This run uses the IHP SG13G2 PDK with a modified .lib file. The gates' delay, capacitance and power values were changed, so the results differ from those of the original IHP SG13G2. The other PDK files (.lef, .gds, wire RC) are unchanged.

### src/rtl/radio_seq_pkg.sv
`default_nettype none
// ============================================================================
// Module      : radio_seq_pkg
// Description : Shared types and constants for the radio enable sequencer.
//               Holds the per-channel FSM state encoding and the minimum
//               ramp/settle count applied when a programmed count is zero.
// Revision    : 1.0 - initial release
// ============================================================================
package radio_seq_pkg;

    typedef enum logic [1:0] {
        IDLE   = 2'd0,
        RAMP   = 2'd1,
        RX     = 2'd2,
        SETTLE = 2'd3
    } radio_seq_state_e;

    // A programmed count of zero still spends one cycle in RAMP/SETTLE.
    localparam int RADIO_SEQ_MIN_CNT = 1;

endpackage : radio_seq_pkg
`default_nettype wire

### src/rtl/radio_seq_chan.sv
`default_nettype none
// ============================================================================
// Module      : radio_seq_chan
// Description : One radio channel sequencer: IDLE -> RAMP -> RX -> SETTLE.
//               All outputs are registered alongside the state.
// Ports       : ck, arst            clock / async active-high reset
//               i_req_rx, i_req_off single-cycle start / stop requests
//               i_ramp_cycles       enable-to-rx_en delay (sampled at load)
//               i_settle_cycles     rx_en-off-to-enable-off delay
//               o_enable, o_rx_en   pre-clamp radio enables
//               o_busy              state is not IDLE
//               o_err_req           one-cycle pulse for a rejected request
// Revision    : 1.0 - initial release
// ============================================================================
module radio_seq_chan
    import radio_seq_pkg::*;
#(
    parameter int CNT_W = 8
) (
    input  logic             ck,
    input  logic             arst,
    input  logic             i_req_rx,
    input  logic             i_req_off,
    input  logic [CNT_W-1:0] i_ramp_cycles,
    input  logic [CNT_W-1:0] i_settle_cycles,
    output logic             o_enable,
    output logic             o_rx_en,
    output logic             o_busy,
    output logic             o_err_req
);

    localparam logic [CNT_W-1:0] c_min_cnt = CNT_W'(RADIO_SEQ_MIN_CNT);

    radio_seq_state_e r_state;
    logic [CNT_W-1:0] r_cnt;
    logic             r_enable;
    logic             r_rx_en;
    logic             r_busy;
    logic             r_err;

    logic [CNT_W-1:0] w_ramp_load;
    logic [CNT_W-1:0] w_settle_load;

    // Counts are clamped to at least one cycle at load time only.
    assign w_ramp_load   = (i_ramp_cycles   < c_min_cnt) ? c_min_cnt : i_ramp_cycles;
    assign w_settle_load = (i_settle_cycles < c_min_cnt) ? c_min_cnt : i_settle_cycles;

    always_ff @(posedge ck or posedge arst) begin
        if (arst) begin
            r_state  <= IDLE;
            r_cnt    <= '0;
            r_enable <= 1'b0;
            r_rx_en  <= 1'b0;
            r_busy   <= 1'b0;
            r_err    <= 1'b0;
        end else begin
            // Any start request outside IDLE is rejected, whatever else happens.
            r_err <= i_req_rx && (r_state != IDLE);

            case (r_state)
                IDLE: begin
                    // A stop in the same cycle cancels the start silently.
                    if (i_req_rx && !i_req_off) begin
                        r_state  <= RAMP;
                        r_cnt    <= w_ramp_load;
                        r_enable <= 1'b1;
                        r_busy   <= 1'b1;
                    end
                end
                RAMP: begin
                    // Abort takes priority over ramp completion.
                    if (i_req_off) begin
                        r_state <= SETTLE;
                        r_cnt   <= w_settle_load;
                    end else if (r_cnt <= c_min_cnt) begin
                        r_state <= RX;
                        r_cnt   <= '0;
                        r_rx_en <= 1'b1;
                    end else begin
                        r_cnt <= r_cnt - 1'b1;
                    end
                end
                RX: begin
                    if (i_req_off) begin
                        r_state <= SETTLE;
                        r_cnt   <= w_settle_load;
                        r_rx_en <= 1'b0;
                    end
                end
                SETTLE: begin
                    // Requests are ignored here; the count is never reloaded.
                    if (r_cnt <= c_min_cnt) begin
                        r_state  <= IDLE;
                        r_cnt    <= '0;
                        r_enable <= 1'b0;
                        r_busy   <= 1'b0;
                    end else begin
                        r_cnt <= r_cnt - 1'b1;
                    end
                end
                default: begin
                    r_state  <= IDLE;
                    r_cnt    <= '0;
                    r_enable <= 1'b0;
                    r_rx_en  <= 1'b0;
                    r_busy   <= 1'b0;
                end
            endcase
        end
    end

    assign o_enable  = r_enable;
    assign o_rx_en   = r_rx_en;
    assign o_busy    = r_busy;
    assign o_err_req = r_err;

endmodule : radio_seq_chan
`default_nettype wire

### src/rtl/radio_enable_sequencer.sv
`default_nettype none
// ============================================================================
// Module      : radio_enable_sequencer
// Description : BIT_WIDTH independent radio power-up/receive sequencers with
//               an isolation clamp on the radio outputs for the power-gated
//               boundary. The clamp is the only combinational output path.
// Ports       : ck, arst                    clock / async active-high reset
//               isolate                     force radio outputs to 0
//               req_rx, req_off             per-channel start / stop pulses
//               ramp_cycles, settle_cycles  shared delay programming
//               radio_enable, radio_rx_en   clamped radio enables
//               busy, err_req               per-channel status (unclamped)
// Revision    : 1.0 - initial release
// ============================================================================
module radio_enable_sequencer #(
    parameter int BIT_WIDTH = 2,
    parameter int CNT_W     = 8
) (
    input  logic                 ck,
    input  logic                 arst,
    input  logic                 isolate,
    input  logic [BIT_WIDTH-1:0] req_rx,
    input  logic [BIT_WIDTH-1:0] req_off,
    input  logic [CNT_W-1:0]     ramp_cycles,
    input  logic [CNT_W-1:0]     settle_cycles,
    output logic [BIT_WIDTH-1:0] radio_enable,
    output logic [BIT_WIDTH-1:0] radio_rx_en,
    output logic [BIT_WIDTH-1:0] busy,
    output logic [BIT_WIDTH-1:0] err_req
);

    logic [BIT_WIDTH-1:0] w_enable;
    logic [BIT_WIDTH-1:0] w_rx_en;

    generate
        for (genvar g = 0; g < BIT_WIDTH; g++) begin : g_chan
            radio_seq_chan #(
                .CNT_W (CNT_W)
            ) u_chan (
                .ck              (ck),
                .arst            (arst),
                .i_req_rx        (req_rx[g]),
                .i_req_off       (req_off[g]),
                .i_ramp_cycles   (ramp_cycles),
                .i_settle_cycles (settle_cycles),
                .o_enable        (w_enable[g]),
                .o_rx_en         (w_rx_en[g]),
                .o_busy          (busy[g]),
                .o_err_req       (err_req[g])
            );
        end
    endgenerate

    // Sequencers keep running while isolated; only the radio pins are forced low.
    assign radio_enable = w_enable & ~{BIT_WIDTH{isolate}};
    assign radio_rx_en  = w_rx_en  & ~{BIT_WIDTH{isolate}};

endmodule : radio_enable_sequencer
`default_nettype wire

### config.mk
export PLATFORM = ihp-sg13g2
export DESIGN_NAME = radio_enable_sequencer
export DESIGN_NICKNAME = d
export VERILOG_FILES = /design/src/rtl/radio_seq_pkg.sv /design/src/rtl/radio_seq_chan.sv /design/src/rtl/radio_enable_sequencer.sv
export SDC_FILE = /design/constraint.sdc
export NUM_CORES = 1
export LEC_CHECK = 0
export BUFFER_PORTS_ARGS = -buffer_cell sg13g2_buf_2
export CELL_PAD_IN_SITES_DETAIL_PLACEMENT = 1
export CELL_PAD_IN_SITES_GLOBAL_PLACEMENT = 1
export CORE_ASPECT_RATIO = 0.8
export CORE_MARGIN = 20
export CORE_UTILIZATION = 35
export DETAILED_ROUTE_END_ITERATION = 6
export GPL_TIMING_DRIVEN = 0
export LIB_FILES = /design/modified/sg13g2_stdcell_typ_1p20V_25C.lib
export PLACE_DENSITY_LB_ADDON = 0.1
export REMOVE_ABC_BUFFERS = 1
export SLEW_MARGIN = 20
export SYNTH_ARGS = -nofsm -noshare
export SYNTH_HDL_FRONTEND = slang
export SYNTH_SLANG_ARGS = --single-unit
export TNS_END_PERCENT = 5
### constraint.sdc
create_clock -name ck -period 1.1 [get_ports ck]
set_input_delay 0.055 -clock ck [delete_from_list [all_inputs] [get_ports ck]]
set_output_delay 0.055 -clock ck [all_outputs]
set_load 0.05 [all_outputs]
### ihp-sg13g2_excerpts/config.mk
# Some lines of ihp-sg13g2/config.mk
# A value set with ?= is a default, which the design's own settings replace.
export DONT_USE_CELLS += \
sg13g2_lgcp_1 \
sg13g2_sighold \
sg13g2_slgcp_1 \
sg13g2_dfrbp_2
export IO_PLACER_V ?= Metal2
export IO_PLACER_H ?= Metal3
export CORE_MARGIN ?= 17.5
export PLACE_DENSITY ?= 0.65
export MIN_ROUTING_LAYER    ?= Metal2
export MAX_ROUTING_LAYER    ?= Metal5
### ihp-sg13g2_excerpts/tech.lef
# Some lines of ihp-sg13g2/lef/sg13g2_tech.lef
LAYER Metal2
  TYPE ROUTING ;
  DIRECTION VERTICAL ;
  PITCH 0.48 ;
  WIDTH 0.20 ;
END Metal2
LAYER Metal3
  TYPE ROUTING ;
  DIRECTION HORIZONTAL ;
  PITCH 0.42 ;
  WIDTH 0.20 ;
END Metal3
LAYER Metal4
  TYPE ROUTING ;
  DIRECTION VERTICAL ;
  PITCH 0.48 ;
  WIDTH 0.20 ;
END Metal4
LAYER Metal5
  TYPE ROUTING ;
  DIRECTION HORIZONTAL ;
  PITCH 0.42 ;
  WIDTH 0.20 ;
END Metal5
# Some lines of ihp-sg13g2/lef/sg13g2_stdcell.lef
SITE CoreSite
  CLASS CORE ;
  SIZE 0.48 BY 3.78 ;
END CoreSite
### ihp-sg13g2_excerpts/setRC.tcl
# Some lines of ihp-sg13g2/setRC.tcl
# Resistance in kohm and capacitance in pF, per um of wire. Final timing uses extracted values instead.
set_layer_rc -layer Metal2 -resistance 2.53519E-03 -capacitance 1.69121E-04
set_layer_rc -layer Metal3 -resistance 1.54329E-03 -capacitance 1.82832E-04
set_layer_rc -layer Metal4 -resistance 6.31424E-04 -capacitance 1.66454E-04
set_layer_rc -layer Metal5 -resistance 6.84051E-04 -capacitance 8.57431E-05
set_wire_rc -signal -resistance 2.07259E-03 -capacitance 1.73072E-04
set_wire_rc -clock -resistance 2.48603E-03 -capacitance 1.44812E-04
### ihp-sg13g2_excerpts/modified/cells.lib
/* Modified .lib (not the original IHP SG13G2 values) */
/* An excerpt, not the whole library; the values are the modified ones that the flow read. It holds,
   for a selection of cell families, the type with the most total area after synthesis of run 1.
   Some cells of the worst setup path after layout of run 1 are included. Delay tables are given for
   some arcs of that path, cut to the rows and columns near its slews and loads. Of an arc's
   conditions, only those that set its delay on the path are kept. The other tables are samples, cut
   to their first index points. Other cells, attributes and tables are omitted. */
/* /design/modified/sg13g2_stdcell_typ_1p20V_25C.lib (modified) */
library (sg13g2_stdcell_typ_1p20V_25C) {
  delay_model : table_lookup;
  capacitive_load_unit (1,pf);
  leakage_power_unit : "1pW";
  time_unit : "1ns";
  voltage_unit : "1V";
  nom_voltage : 1.2;
  power_lut_template (POWER_7x7ds1) {
    variable_1 : input_transition_time;
    variable_2 : total_output_net_capacitance;
  }
  lu_table_template (TIMING_DELAY_7x7ds1) {
    variable_1 : input_net_transition;
    variable_2 : total_output_net_capacitance;
  }
  power_lut_template (passive_POWER_7x1ds1) {
    variable_1 : input_transition_time;
  }
  cell (sg13g2_a21oi_1) {
    area : 9.072;
    cell_leakage_power : 327.404;
    pin (Y) {
      direction : "output";
      function : "!((A1*A2)+B1)";
      internal_power () {
        related_pin : "B1";
        rise_power (POWER_7x7ds1) {
          index_1 ("0.0186, 0.0966");
          index_2 ("0.001, 0.0234, 0.039");
          values ( \
            "0.00123468, 0.00148102, 0.0014583", \
            "0.00120195, 0.00134401, 0.00137045" \
          );
        }
      }
    }
    pin (A1) {
      direction : "input";
      capacitance : 0.0022303;
      rise_capacitance : 0.00220958;
      fall_capacitance : 0.00225102;
    }
    pin (A2) {
      direction : "input";
      capacitance : 0.00225662;
      rise_capacitance : 0.00229091;
      fall_capacitance : 0.00222234;
    }
    pin (B1) {
      direction : "input";
      capacitance : 0.00212993;
      rise_capacitance : 0.00218211;
      fall_capacitance : 0.00207776;
    }
  }
  cell (sg13g2_a221oi_1) {
    area : 14.5152;
    pin (Y) {
      direction : "output";
      function : "!((A1*A2)+(B1*B2)+C1)";
      timing () {
        related_pin : "B1";
        timing_sense : negative_unate;
        timing_type : combinational;
        when : "(A1 * !A2 * B2 * !C1)";
        cell_fall (TIMING_DELAY_7x7ds1) {
          index_1 ("0.0966, 0.174, 0.3294");
          index_2 ("0.001, 0.0234");
          values ( \
            "0.0455688, 0.107892", \
            "0.0574128, 0.12993", \
            "0.0739099, 0.165038" \
          );
        }
      }
    }
    pin (A1) {
      direction : "input";
      capacitance : 0.00219525;
      rise_capacitance : 0.00217652;
      fall_capacitance : 0.00221397;
    }
    pin (A2) {
      direction : "input";
      capacitance : 0.00222183;
      rise_capacitance : 0.00225756;
      fall_capacitance : 0.0021861;
    }
    pin (B1) {
      direction : "input";
      capacitance : 0.00216415;
      rise_capacitance : 0.002158;
      fall_capacitance : 0.00217031;
    }
    pin (B2) {
      direction : "input";
      capacitance : 0.00223524;
      rise_capacitance : 0.00228308;
      fall_capacitance : 0.0021874;
    }
    pin (C1) {
      direction : "input";
      capacitance : 0.00211337;
      rise_capacitance : 0.00217069;
      fall_capacitance : 0.00205604;
    }
  }
  cell (sg13g2_and2_1) {
    area : 9.072;
    cell_leakage_power : 299.99;
    pin (X) {
      direction : "output";
      function : "(A*B)";
      timing () {
        related_pin : "A";
        timing_sense : positive_unate;
        timing_type : combinational;
        cell_rise (TIMING_DELAY_7x7ds1) {
          index_1 ("0.0186, 0.0966");
          index_2 ("0.001, 0.0234, 0.039");
          values ( \
            "0.0417674, 0.0851017, 0.112635", \
            "0.0620469, 0.105994, 0.133479" \
          );
        }
      }
    }
    pin (A) {
      direction : "input";
      capacitance : 0.00195777;
      rise_capacitance : 0.00195916;
      fall_capacitance : 0.00195637;
    }
    pin (B) {
      direction : "input";
      capacitance : 0.00195281;
      rise_capacitance : 0.00199391;
      fall_capacitance : 0.00191171;
    }
  }
  cell (sg13g2_buf_1) {
    area : 7.2576;
    cell_leakage_power : 227.253;
    pin (X) {
      direction : "output";
      function : "A";
      timing () {
        related_pin : "A";
        timing_sense : positive_unate;
        timing_type : combinational;
        cell_fall (TIMING_DELAY_7x7ds1) {
          index_1 ("0.0186, 0.0966");
          index_2 ("0.0234, 0.039");
          values ( \
            "0.0690502, 0.0913754", \
            "0.090967, 0.113334" \
          );
        }
      }
    }
    pin (A) {
      direction : "input";
      capacitance : 0.00167491;
      rise_capacitance : 0.00169662;
      fall_capacitance : 0.0016532;
    }
  }
  cell (sg13g2_dfrbpq_1) {
    area : 48.9888;
    cell_leakage_power : 689.197;
    pin (Q) {
      direction : "output";
      function : "IQ";
      timing () {
        related_pin : "CLK";
        timing_sense : non_unate;
        timing_type : rising_edge;
        cell_fall (TIMING_DELAY_7x7ds1) {
          index_1 ("0.0186, 0.0966, 0.174");
          index_2 ("0.001, 0.0234, 0.039");
          values ( \
            "0.117257, 0.15893, 0.185236", \
            "0.145839, 0.187608, 0.214018", \
            "0.165055, 0.206801, 0.233182" \
          );
        }
      }
    }
    pin (CLK) {
      direction : "input";
      capacitance : 0.00221574;
      rise_capacitance : 0.00237548;
      fall_capacitance : 0.00202938;
      internal_power () {
        rise_power (passive_POWER_7x1ds1) {
          index_1 ("0.0186, 0.0966");
          values ( \
            "0.00751182, 0.00724914" \
          );
        }
      }
    }
    pin (D) {
      direction : "input";
      capacitance : 0.0011357;
      rise_capacitance : 0.00112762;
      fall_capacitance : 0.00114378;
    }
    pin (RESET_B) {
      direction : "input";
      capacitance : 0.00406933;
      rise_capacitance : 0.00407727;
      fall_capacitance : 0.0040627;
    }
    ff (IQ,IQN) {
      clear : "RESET_B'";
      clocked_on : "CLK";
      next_state : "D";
    }
  }
  cell (sg13g2_inv_1) {
    area : 5.4432;
    cell_leakage_power : 156.248;
    pin (Y) {
      direction : "output";
      function : "!(A)";
      timing () {
        related_pin : "A";
        timing_sense : negative_unate;
        timing_type : combinational;
        cell_rise (TIMING_DELAY_7x7ds1) {
          index_1 ("0.0186, 0.0966, 0.174");
          index_2 ("0.001, 0.0234");
          values ( \
            "0.0224155, 0.0925376", \
            "0.0434184, 0.138843", \
            "0.0539106, 0.175523" \
          );
        }
      }
    }
    pin (A) {
      direction : "input";
      capacitance : 0.00283878;
      rise_capacitance : 0.00289001;
      fall_capacitance : 0.00278755;
    }
  }
  cell (sg13g2_nand2_1) {
    area : 7.2576;
    cell_leakage_power : 180.365;
    pin (Y) {
      direction : "output";
      function : "!(A*B)";
      timing () {
        related_pin : "A";
        timing_sense : negative_unate;
        timing_type : combinational;
        cell_fall (TIMING_DELAY_7x7ds1) {
          index_1 ("0.0186, 0.0966, 0.174");
          index_2 ("0.001, 0.0234, 0.039");
          values ( \
            "0.0256269, 0.105521, 0.159701", \
            "0.0449915, 0.140759, 0.19565", \
            "0.0559068, 0.171018, 0.229661" \
          );
        }
      }
    }
    pin (A) {
      direction : "input";
      capacitance : 0.00219331;
      rise_capacitance : 0.00222501;
      fall_capacitance : 0.00216161;
    }
    pin (B) {
      direction : "input";
      capacitance : 0.00226337;
      rise_capacitance : 0.00235298;
      fall_capacitance : 0.00217375;
    }
  }
  cell (sg13g2_nor2b_1) {
    area : 9.072;
    pin (Y) {
      direction : "output";
      function : "!(A+!B_N)";
      timing () {
        related_pin : "B_N";
        timing_sense : positive_unate;
        timing_type : combinational;
        cell_fall (TIMING_DELAY_7x7ds1) {
          index_1 ("0.0186, 0.0966, 0.174");
          index_2 ("0.001, 0.0234");
          values ( \
            "0.0606966, 0.116307", \
            "0.0950935, 0.15192", \
            "0.116446, 0.174282" \
          );
        }
      }
    }
    pin (A) {
      direction : "input";
      capacitance : 0.00277731;
      rise_capacitance : 0.00284751;
      fall_capacitance : 0.0027071;
    }
    pin (B_N) {
      direction : "input";
      capacitance : 0.00215263;
      rise_capacitance : 0.00218132;
      fall_capacitance : 0.00212395;
    }
  }
  cell (sg13g2_nor3_1) {
    area : 9.072;
    cell_leakage_power : 214.89;
    pin (Y) {
      direction : "output";
      function : "!(A+B+C)";
    }
    pin (A) {
      direction : "input";
      capacitance : 0.00286043;
      rise_capacitance : 0.00282162;
      fall_capacitance : 0.00289923;
    }
    pin (B) {
      direction : "input";
      capacitance : 0.00287115;
      rise_capacitance : 0.00286202;
      fall_capacitance : 0.00288029;
    }
    pin (C) {
      direction : "input";
      capacitance : 0.00275382;
      rise_capacitance : 0.00282737;
      fall_capacitance : 0.00268027;
    }
  }
  cell (sg13g2_o21ai_1) {
    area : 9.072;
    cell_leakage_power : 371.055;
    pin (Y) {
      direction : "output";
      function : "!((A1+A2)*B1)";
      timing () {
        related_pin : "A2";
        timing_sense : negative_unate;
        timing_type : combinational;
        cell_rise (TIMING_DELAY_7x7ds1) {
          index_1 ("0.0186, 0.0966");
          index_2 ("0.001, 0.0234");
          values ( \
            "0.0374296, 0.138473", \
            "0.0562543, 0.161275" \
          );
        }
      }
      internal_power () {
        related_pin : "B1";
        rise_power (POWER_7x7ds1) {
          index_1 ("0.0186, 0.0966");
          index_2 ("0.001, 0.0234, 0.039");
          values ( \
            "0.00119104, 0.00155222, 0.00154686", \
            "0.00108318, 0.00138622, 0.00141363" \
          );
        }
      }
    }
    pin (A1) {
      direction : "input";
      capacitance : 0.00229265;
      rise_capacitance : 0.00235564;
      fall_capacitance : 0.00222967;
    }
    pin (A2) {
      direction : "input";
      capacitance : 0.00227161;
      rise_capacitance : 0.00239873;
      fall_capacitance : 0.00214449;
    }
    pin (B1) {
      direction : "input";
      capacitance : 0.00218255;
      rise_capacitance : 0.00224374;
      fall_capacitance : 0.00212136;
    }
  }
  cell (sg13g2_or4_1) {
    area : 14.5152;
    cell_leakage_power : 167.547;
    pin (X) {
      direction : "output";
      function : "(A+B+C+D)";
      timing () {
        related_pin : "A";
        timing_sense : positive_unate;
        timing_type : combinational;
        cell_rise (TIMING_DELAY_7x7ds1) {
          index_1 ("0.0186, 0.0966");
          index_2 ("0.001, 0.0234, 0.039");
          values ( \
            "0.059444, 0.120728, 0.159611", \
            "0.0973544, 0.158504, 0.1974" \
          );
        }
      }
    }
    pin (A) {
      direction : "input";
      capacitance : 0.00225143;
      rise_capacitance : 0.00226289;
      fall_capacitance : 0.00223997;
    }
    pin (B) {
      direction : "input";
      capacitance : 0.00217252;
      rise_capacitance : 0.00220306;
      fall_capacitance : 0.00214199;
    }
    pin (C) {
      direction : "input";
      capacitance : 0.00214402;
      rise_capacitance : 0.00218837;
      fall_capacitance : 0.00209968;
    }
    pin (D) {
      direction : "input";
      capacitance : 0.00207259;
      rise_capacitance : 0.00216332;
      fall_capacitance : 0.00198187;
    }
  }
  cell (sg13g2_xnor2_1) {
    area : 14.5152;
    cell_leakage_power : 280.464;
    pin (Y) {
      direction : "output";
      function : "!(A^B)";
      timing () {
        related_pin : "A";
        timing_sense : non_unate;
        timing_type : combinational;
        cell_rise (TIMING_DELAY_7x7ds1) {
          index_1 ("0.0186, 0.0966");
          index_2 ("0.001, 0.0234, 0.039");
          values ( \
            "0.0315497, 0.108121, 0.160281", \
            "0.0475239, 0.126778, 0.17915" \
          );
        }
      }
    }
    pin (A) {
      direction : "input";
      capacitance : 0.00500339;
      rise_capacitance : 0.00503293;
      fall_capacitance : 0.00497385;
    }
    pin (B) {
      direction : "input";
      capacitance : 0.0045286;
      rise_capacitance : 0.00454755;
      fall_capacitance : 0.00450964;
    }
  }
}
The following results are with the modified .lib, not the original.
=== The excerpt's cells in the synthesized netlist of run 1 ===
{| class="wikitable"
|+ Cells by type
! cell type !! count !! area of all instances (µm²)
|-
| dfrbpq_1 || 26 || 1273.7
|-
| o21ai_1 || 39 || 353.8
|-
| a21oi_1 || 21 || 190.5
|-
| nand2_1 || 24 || 174.2
|-
| a221oi_1 || 11 || 159.7
|-
| nor3_1 || 15 || 136.1
|-
| buf_1 || 15 || 108.9
|-
| inv_1 || 19 || 103.4
|-
| nor2b_1 || 10 || 90.7
|-
| and2_1 || 6 || 54.4
|-
| xnor2_1 || 2 || 29.0
|-
| or4_1 || 1 || 14.5
|-
| other types (12) || 50 || 500.3
|-
| all cells || 239 || 3189.3
|}

=== Cell delays on the worst setup path of the routed design of run 1 ===
Extracted parasitics: loads include the wires, and delays are computed at the effective capacitance, not at the whole load.

* Kind: register to register
* Launch clock arrival: 0.1222 ns

{| class="wikitable"
|+ Arc by arc
! cell type !! timing arc !! edge in and out !! input wire delay (ns) !! input transition (ns) !! output load (pF) !! cell delay (ns) !! output arrival (ns)
|-
| dfrbpq_1 || CLK -> Q || rise -> fall || 0.0000 || 0.0331 || 0.0203 || 0.1582 || 0.2805
|-
| nor4_1 || B -> Y || fall -> rise || 0.0004 || 0.0532 || 0.0135 || 0.2790 || 0.5598
|-
| a221oi_1 || B1 -> Y || rise -> fall || 0.0003 || 0.2820 || 0.0049 || 0.0838 || 0.6438
|-
| buf_1 || A -> X || fall -> fall || 0.0000 || 0.0670 || 0.0344 || 0.0981 || 0.7420
|-
| buf_1 || A -> X || fall -> fall || 0.0007 || 0.0719 || 0.0315 || 0.0954 || 0.8380
|-
| nor2b_1 || B_N -> Y || fall -> fall || 0.0001 || 0.0662 || 0.0039 || 0.0888 || 0.9269
|-
| o21ai_1 || A2 -> Y || fall -> rise || 0.0000 || 0.0403 || 0.0036 || 0.0544 || 0.9814
|-
| nand2_1 || A -> Y || rise -> fall || 0.0000 || 0.0472 || 0.0031 || 0.0406 || 1.0220
|}

* Data arrival time: 1.0220 ns
* Required time: 1.1353 ns
* Path slack: 0.1132 ns

The following results are with the modified .lib, not the original.
==> impl_summary.txt, run 1 <==
----------------------------------------------------
[Clock tree]
  TritonCTS clock tree ... done
  Cts hold-fix bufs ... 0
  Maximum number of buffers from clock root to sink ... 2
  Clock buffers created by TritonCTS ... 5
  Clock slew at reported path FFs ... 0.03 ns
  Insertion delay to the later sink of the worst-skew pair ... 0.12 ns
  Clock sink count ... 26
  Clock tree root buffer cell ... buf_4
  Post-cts sizing count ... 0
  CTS H-tree lvls ... 2
  Setup Buffers After CTS ... 0

[Min path]
  WHS Endpoint ... g_chan[0].u_chan.o_err_req
  Path category of the worst min-delay check ... in2reg
  Startpoint of the worst hold path ... req_rx[0]
  Hold path depth ... 2

[Status]
  Status ... finished clean

[Critical path]
  Arrival time of the worst setup path ... 1.02 ns
  Maximum fanout encountered on the critical timing path ... 8
  Capturing point of the worst reg2reg path ... g_chan[1].u_chan.r_cnt[6]
  Stage delay of the slowest cell on the critical path ... 0.28 ns
  Kind of capture point of the worst setup path ... register
  Crit-path slowest cell ... nor4_1
  Worst reg2reg path startpoint ... g_chan[1].u_chan.r_cnt[1]
  Depth of the worst register-to-register path ... 7
  Crit path kind ... reg2reg
  Required time of the worst setup path ... 1.14 ns
  Critical path's most frequent cell ... buf_1
  Ordered list of cells on the worst path ... nor4_1, a221oi_1, buf_1, buf_1, nor2b_1, o21ai_1, nand2_1
  Combined buffer and inverter count along the critical path ... 2
  CP top delay family ... simple AND/OR/NAND/NOR gates
  Worst setup SP type ... register
  Setup slack of the worst register-to-register path ... 0.11 ns

[Timing]
  Worst slew margin ... 88.8%
  Clock Skew ... 0.00575 ns
  Post-layout worst setup margin ... 0.113 ns
  Sum of negative setup slack ... 0 ns
  Final Hold Violating Endpoints ... 0
  Number of setup violations in the final report ... 0
  Highest clock rate ... 1.01 GHz
  Part of the cycle the worst path needs ... 89.7%
  Final critical-path required period ... 0.987 ns
  Pins over their fanout limit ... 0
  Setup repair after global routing missed its margin ... false
  Max Transition Viols Final ... 0
  Worst-margin pin slew ... 0.282 ns

[GRT]
  Initial antenna violation count ... 0
  GRT Overall Usage ... 6.03%
  Via count of the first global-routing pass ... 1962
  Maximum number of pins on one net before global-route repair ... 9
  Overflow left after global routing ... 0
  Wire length of the first global-routing pass ... 12.5 mm

[Pwr]
  Total power density per cell area ... 930 nW/um^2
  Switching portion of total power ... 43.1%
  Worst VDD drop ... 7.16 mV
  Sequential group share of total power ... 44.7%
  Internal power of the cells ... 0.00189 W
  P_leak ... 724 nW
  PnR Total Power ... 0.00333 W
  Relative contribution of the clock network to total power ... 10.9%
  Psw ... 0.00143 W
  Proportion of power drawn by combinational gates ... 44.5%

[Die]
  Full die area ... 18400 um^2
  Floorplan Core Area ... 8460 um^2
  TAP cells ... 0
  Horizontal die dimension ... 147 um
  Num rows ... 21
  Vertical die dimension ... 125 um
  Starting density of the core ... 37.7%
  Io pins ... 31

[Yosys]
  Unique masters post-synth ... 24
  Share of synthesized area occupied by flip-flops and latches ... 39.9%
  Mean instance size in the synthesized netlist ... 13.3 um^2
  #FFs+latches synth ... 26
  Instance count of the mapped netlist ... 239
  Count of synthesis-stage warnings from yosys ... 1
  Combined area of all synthesized cells ... 3190 um^2

[Drt]
  Via total after detailed routing ... 1823
  Wire length the detailed router placed on Metal2 ... 3.78 mm
  Initial DRT Pass Iterations ... 4
  Metal3 layer wire length in the routed design ... 4.10 mm
  Post-route DRC violation count ... 0
  Total Routed Length ... 8.01 mm
  Post-detailed-route wirelength per cell ... 28.5 um
  Amount of wire on Metal4 after detailed routing ... 126 um
  Average via count per standard cell ... 6.49
  Detailed router's first-iteration violation count ... 78
  ANT nets after route ... 0

[Placement]
  Weighted congestion at the end of routability-driven global placement ... 0.519
  Final HPWL DP ... 6.41 mm
  Setup slack after placement ... 0.123 ns
  Port Buffers ... 30

[Final layout]
  Number of antenna diodes ... 0
  Ratio of cells with drive above 1 in the final layout ... 14.6%
  Final-stage net count ... 304
  Fill count ... 628
  Area delta synth->final ... 12.1%

[Job]
  # Max-Cap Violations ... 0

----------------------------------------------------
-- placed cells by master (no fill, tap or decap), types with 5 or more instances in the layout --
| cell type | Yosys | layout |
|---|---|---|
| nor3_1 | 15 | 15 |
| inv_1 | 19 | 19 |
| a21oi_1 | 21 | 21 |
| nand2_1 | 24 | 24 |
| and2_1 | 6 | 6 |
| nor2b_1 | 10 | 10 |
| dfrbpq_1 | 26 | 26 |
| buf_2 | 0 | 32 |
| o21ai_1 | 39 | 39 |
| a221oi_1 | 11 | 11 |
| buf_1 | 15 | 22 |
| nor2_1 | 18 | 18 |
| buf_4 | 2 | 5 |
| a22oi_1 | 12 | 12 |
-- logic make-up after synthesis --
family | Yosys count | synth area share (%)
compound gates | 87 | 27.7
simple gates | 87 | 23.6
buf+inv | 37 | 7.79
xor+xnor | 2 | 0.910
flops | 26 | 39.9
-- sequential cells by signal (all words and copies together), names as in the netlist --
signal,cells
g_chan.u_chan.r_cnt,16
g_chan.u_chan.o_err_req,2
g_chan.u_chan.r_state,4
g_chan.u_chan.o_enable,2
g_chan.u_chan.o_rx_en,2
-- worst max-delay path by stage --
stage,start,endpoint,slack (ns),cells past startpoint
6_report,g_chan[1].u_chan.r_cnt[1],g_chan[1].u_chan.r_cnt[6],0.11,7
5_1_grt,g_chan[1].u_chan.r_cnt[6],g_chan[1].u_chan.r_cnt[6],0.01,7
4_1_cts,g_chan[1].u_chan.r_cnt[6],g_chan[1].u_chan.r_cnt[6],0.12,7
3_5_place_dp,g_chan[1].u_chan.r_cnt[6],g_chan[1].u_chan.r_cnt[6],0.12,7
3_3_place_gp,g_chan[1].u_chan.r_state[1],g_chan[1].u_chan.r_cnt[0],-0.1,5
2_1_floorplan,g_chan[1].u_chan.r_state[1],g_chan[1].u_chan.r_cnt[0],0.25,5
-- per-layer routing --
| metal | GRT usage [%] | part of all wire [%] | vias to the layer above |
|---|---|---|---|
| Metal1 | - | - | 952 |
| Metal2 | 13.2 | 47 | 843 |
| Metal3 | 11.1 | 51 | 28 |
| Metal4 | 0 | 1.6 | 0 |
| Metal5 | 0 | 0 | - |
-- cell type report --
cell class	count	area [um^2]	area share, %
multi-input cells	176	1670	46.6
inverters	20	111	3.10
repair buffers	52	432	12.1
flip-flops and latches	26	1270	35.6
clock buffers	7	90.7	2.54
-- stage by stage --
step | cell area [um^2] | hold slack, ns | utilization (%) | std cells
2_1_floorplan | 3050 | 0.137 | - | 222
3_3_place_gp | 3320 | 0.185 | 39.3 | 252
3_5_place_dp | 3480 | 0.186 | 41.2 | 274
4_1_cts | 3570 | 0.0593 | 42.3 | 281
5_1_grt | 3570 | 0.0522 | 42.3 | 281
6_report | 3570 | 0.0626 | 42.3 | 281
-- power groups by stage --
stage	sequential (W)	clock [W]	combinational [W]
5_1_grt	0.00153	0.000410	0.00172
3_3_place_gp	0.00162	0	0.00122
3_5_place_dp	0.00150	0	0.00149
4_1_cts	0.00149	0.000372	0.00149
6_report	0.00149	0.000361	0.00148
2_1_floorplan	0.00156	0	0.000824
-- cell usage after synthesis, drive strengths merged --
cell / count / share of area (%)
o21ai: 39 / 11
dfrbpq: 26 / 40
nand2: 24 / 5.5
a21oi: 21 / 6.0
inv: 20 / 3.5
nor2: 18 / 4.1
buf: 17 / 4.3
nor3: 16 / 4.8
a22oi: 12 / 4.1
a221oi: 11 / 5.0
nor2b: 11 / 3.2
and2: 6 / 1.7
nor4: 5 / 2.0
a21o: 4 / 1.6
nand3: 4 / 1.1
xnor2: 2 / 0.91
nand2b: 1 / 0.28
or3: 1 / 0.40
or4: 1 / 0.46
No activity file was read; power rests on OpenSTA's default activity.
==> run 2, diff against run 1 <==
Settings changed: SETUP_SLACK_MARGIN set to 0.15, SYNTH_HIERARCHICAL set to 1.
The following results are with the modified .lib, not the original.
==> impl_summary.txt, run 2 <==
----------------------------------------------------
[Placement]
  Final HPWL DP ... 6.88 mm
  Port Buffers ... 30
  Placed cell count ... 287
  Setup slack after placement ... 0.0759 ns
  Placement Cell Area ... 3760 um^2
  Weighted congestion at the end of routability-driven global placement ... 0.527

[Final layout]
  Commonest non-fill, non-tap cell in the layout ... buf_2
  Sequential cell area ... 1270 um^2
  Most flops, register ... g_chan.u_chan/r_cnt
  Commonest cells after routing, fill and taps aside ... 37 x buf_2, 26 x a21oi_1, 26 x o21ai_1, 26 x nand2_1, 26 x dfrbpq_1
  Final-stage net count ... 323
  Fill count ... 682
  Combined area of the multi-input logic cells ... 1950 um^2
  Largest registers ... g_chan.u_chan/r_cnt x16, g_chan.u_chan/r_state x4
  Number of antenna diodes ... 0
  Post-layout instance area ... 3920 um^2
  Layout Cells excl Fill ... 300
  Area delta synth->final ... 12.5%
  Ratio of cells with drive above 1 in the final layout ... 21.3%
  Flip-flop count of the largest register after layout ... 16

[Clock tree]
  Clock slew at reported path FFs ... 0.03 ns
  Clock tree root buffer cell ... buf_4
  Clock buffers created by TritonCTS ... 5
  Maximum number of buffers from clock root to sink ... 2
  Clock sink count ... 26
  TritonCTS clock tree ... done
  Cts hold-fix bufs ... 0
  Insertion delay to the later sink of the worst-skew pair ... 0.12 ns
  CTS H-tree lvls ... 2

[Yosys]
  Share of synthesized area occupied by flip-flops and latches ... 36.5%
  Unique masters post-synth ... 33
  Commonest cells post-synth ... 26 x a21oi_1, 26 x dfrbpq_1, 26 x nand2_1, 26 x o21ai_1, 20 x inv_1
  Area share of xor/xnor cells in the synthesized design ... 0.833%
  Mean instance size in the synthesized netlist ... 14.0 um^2
  Share of Yosys cell area claimed by the top area cell type ... 36.5%
  Yosys top cell by area ... dfrbpq_1
  Combined area of all synthesized cells ... 3490 um^2
  Count of synthesis-stage warnings from yosys ... 5
  Instance count of the mapped netlist ... 249
  Proportion of synthesized area in mux cells ... 2.08%
  Cell types occupying the most area after synthesis ... dfrbpq_1 37%, a21oi_1 6.8%, o21ai_1 6.8%
  #FFs+latches synth ... 26
  Area fraction in and, or, nand and nor cells after synthesis ... 28.9%
  Compound-gate portion of the synthesized area ... 23.7%
  Top flip-flop cell by instance count after synthesis ... dfrbpq_1
  Largest family of logic cells by synthesized area ... simple AND/OR/NAND/NOR gates

[Timing]
  Final Hold Violating Endpoints ... 0
  Clock Skew ... 0.00651 ns
  Part of the cycle the worst path needs ... 80.0%
  Max Transition Viols Final ... 0
  Setup repair after global routing missed its margin ... true
  Number of setup violations in the final report ... 0
  Highest clock rate ... 1.14 GHz
  Worst-margin pin slew ... 0.273 ns
  Sum of negative setup slack ... 0 ns
  Worst slew margin ... 89.1%
  Post-layout worst setup margin ... 0.220 ns
  Pins over their fanout limit ... 0
  Final critical-path required period ... 0.880 ns

[GRT]
  GRT Overall Usage ... 6.09%
  Maximum number of pins on one net before global-route repair ... 9
  Overflow left after global routing ... 0
  Via count of the first global-routing pass ... 2097
  Wire length of the first global-routing pass ... 13.5 mm
  Initial antenna violation count ... 0

[Critical path]
  Crit-path slowest cell ... dfrbpq_1
  Combined buffer and inverter count along the critical path ... 3
  Arrival time of the worst setup path ... 0.91 ns
  Capturing point of the worst reg2reg path ... g_chan[1].u_chan/r_cnt[3]
  Depth of the worst register-to-register path ... 8
  Stage delay of the slowest cell on the critical path ... 0.16 ns
  Worst reg2reg path startpoint ... g_chan[1].u_chan/r_cnt[3]
  Critical path origin ... g_chan[1].u_chan/r_cnt[3]
  Crit path kind ... reg2reg
  Worst setup SP type ... register
  Ordered list of cells on the worst path ... nor4_2, buf_2, a221oi_1, buf_1, buf_1, nor2b_1, o21ai_1, nand3_1
  CP top delay family ... simple AND/OR/NAND/NOR gates
  Setup slack of the worst register-to-register path ... 0.22 ns
  Maximum fanout encountered on the critical timing path ... 8
  Kind of capture point of the worst setup path ... register
  Required time of the worst setup path ... 1.13 ns
  Critical path's most frequent cell ... buf_1

[Drt]
  Total Routed Length ... 8.58 mm
  Post-route DRC violation count ... 0
  Detailed router's first-iteration violation count ... 61
  Post-detailed-route wirelength per cell ... 28.6 um
  Via total after detailed routing ... 1919
  Average via count per standard cell ... 6.40
  ANT nets after route ... 0
  Initial DRT Pass Iterations ... 4
  Wire length the detailed router placed on Metal2 ... 3.91 mm
  Metal3 layer wire length in the routed design ... 4.66 mm
  Amount of wire on Metal4 after detailed routing ... 19 um

[Job]
  # Max-Cap Violations ... 0

[Pwr]
  Worst VDD drop ... 8.80 mV
  Relative contribution of the clock network to total power ... 9.3%
  Switching portion of total power ... 44.2%
  Internal power of the cells ... 0.00206 W
  Total power density per cell area ... 942 nW/um^2
  Proportion of power drawn by combinational gates ... 49.4%
  P_leak ... 801 nW
  Psw ... 0.00163 W
  Sequential group share of total power ... 41.4%

[Die]
  Floorplan Core Area ... 9260 um^2
  Starting density of the core ... 37.6%
  Vertical die dimension ... 129 um
  Horizontal die dimension ... 152 um
  Num rows ... 22
  Full die area ... 19600 um^2
  Io pins ... 31
  TAP cells ... 0

[Min path]
  Hold path depth ... 3
  WHS Endpoint ... g_chan[1].u_chan/o_err_req
  Path category of the worst min-delay check ... in2reg
  Startpoint of the worst hold path ... req_rx[1]

[Status]
  Status ... finished clean

----------------------------------------------------
-- run 2: changes by cell type after synthesis, moves of 4 or more --
cell / previous run / this run
o21ai_1: 39 / 26
mux2_1: 0 / 4
buf_1: 15 / 8
a21oi_1: 21 / 26
nand2b_1: 1 / 9
nor3_1: 15 / 10
nor2_1: 18 / 7
nor2b_2: 1 / 5
and2_1: 6 / 1
-- run 2: layout make-up --
cell class | instances | share of cell area [%]
inverter | 21 | 3.28
clock buffer | 7 | 2.31
sequential | 26 | 32.5
multi-input combinational | 188 | 49.6
timing repair buffer | 58 | 12.3
-- run 2: logic make-up (layout without fill, tap and decap cells) --
family,count (synthesis),after routing
AO/OA/AOI/OAI,81,81
AND/OR/NAND/NOR,101,101
XOR/XNOR,2,2
multiplexers,4,4
flip-flops,26,26
buffers and inverters,35,86
-- run 2: routing by layer --
| metal | part of all wire (%) | GRT usage [%] | up-vias |
|---|---|---|---|
| Metal5 | 0 | 0 | - |
| Metal4 | 0.22 | 0 | 0 |
| Metal3 | 54 | 11.7 | 4 |
| Metal2 | 46 | 12.7 | 902 |
| Metal1 | - | - | 1013 |
-- run 2: worst max path at each step --
stage	slack [ns]	cells past startpoint	endpoint
detailed placement	0.08	7	g_chan[0].u_chan/r_cnt[2]
CTS	0.09	8	g_chan[1].u_chan/r_cnt[3]
floorplan	0.24	5	g_chan[1].u_chan/r_cnt[3]
finish	0.22	8	g_chan[1].u_chan/r_cnt[3]
global route	0.13	8	g_chan[1].u_chan/r_cnt[3]
global placement	-0.13	5	g_chan[1].u_chan/r_cnt[2]
-- run 2: per-stage QoR --
step           total power (W)  hold slack (ns)  util, %
2_1_floorplan          0.00259            0.120        -
6_report               0.00370           0.0722     42.4
3_3_place_gp           0.00313            0.187     38.9
5_1_grt                0.00402           0.0742     42.4
3_5_place_dp           0.00327            0.190     40.6
4_1_cts                0.00364           0.0650     41.8
-- run 2: power by group through the flow --
stage	registers [W]	clock network, W	logic [W]
final	0.00153	0.000342	0.00183
after global routing	0.00157	0.000378	0.00207
after CTS	0.00153	0.000351	0.00176
after detailed placement	0.00153	0	0.00174
after global placement	0.00168	0	0.00145
after floorplan	0.00161	0	0.000978
-- run 2: worst register-to-register path, stage delays in order, from the launching register on --
cell,delay [ns]
dfrbpq_1,0.16
nor4_2,0.13
buf_2,0.07
a221oi_1,0.04
buf_1,0.09
buf_1,0.09
nor2b_1,0.08
o21ai_1,0.06
nand3_1,0.07
-- run 2: what timing repair did --
action,in CTS,in global routing
pin swaps,1,1
gates resized for setup,0,9
setup buffers,3,3
setup endpoints to repair,8,11
cloned,0,0
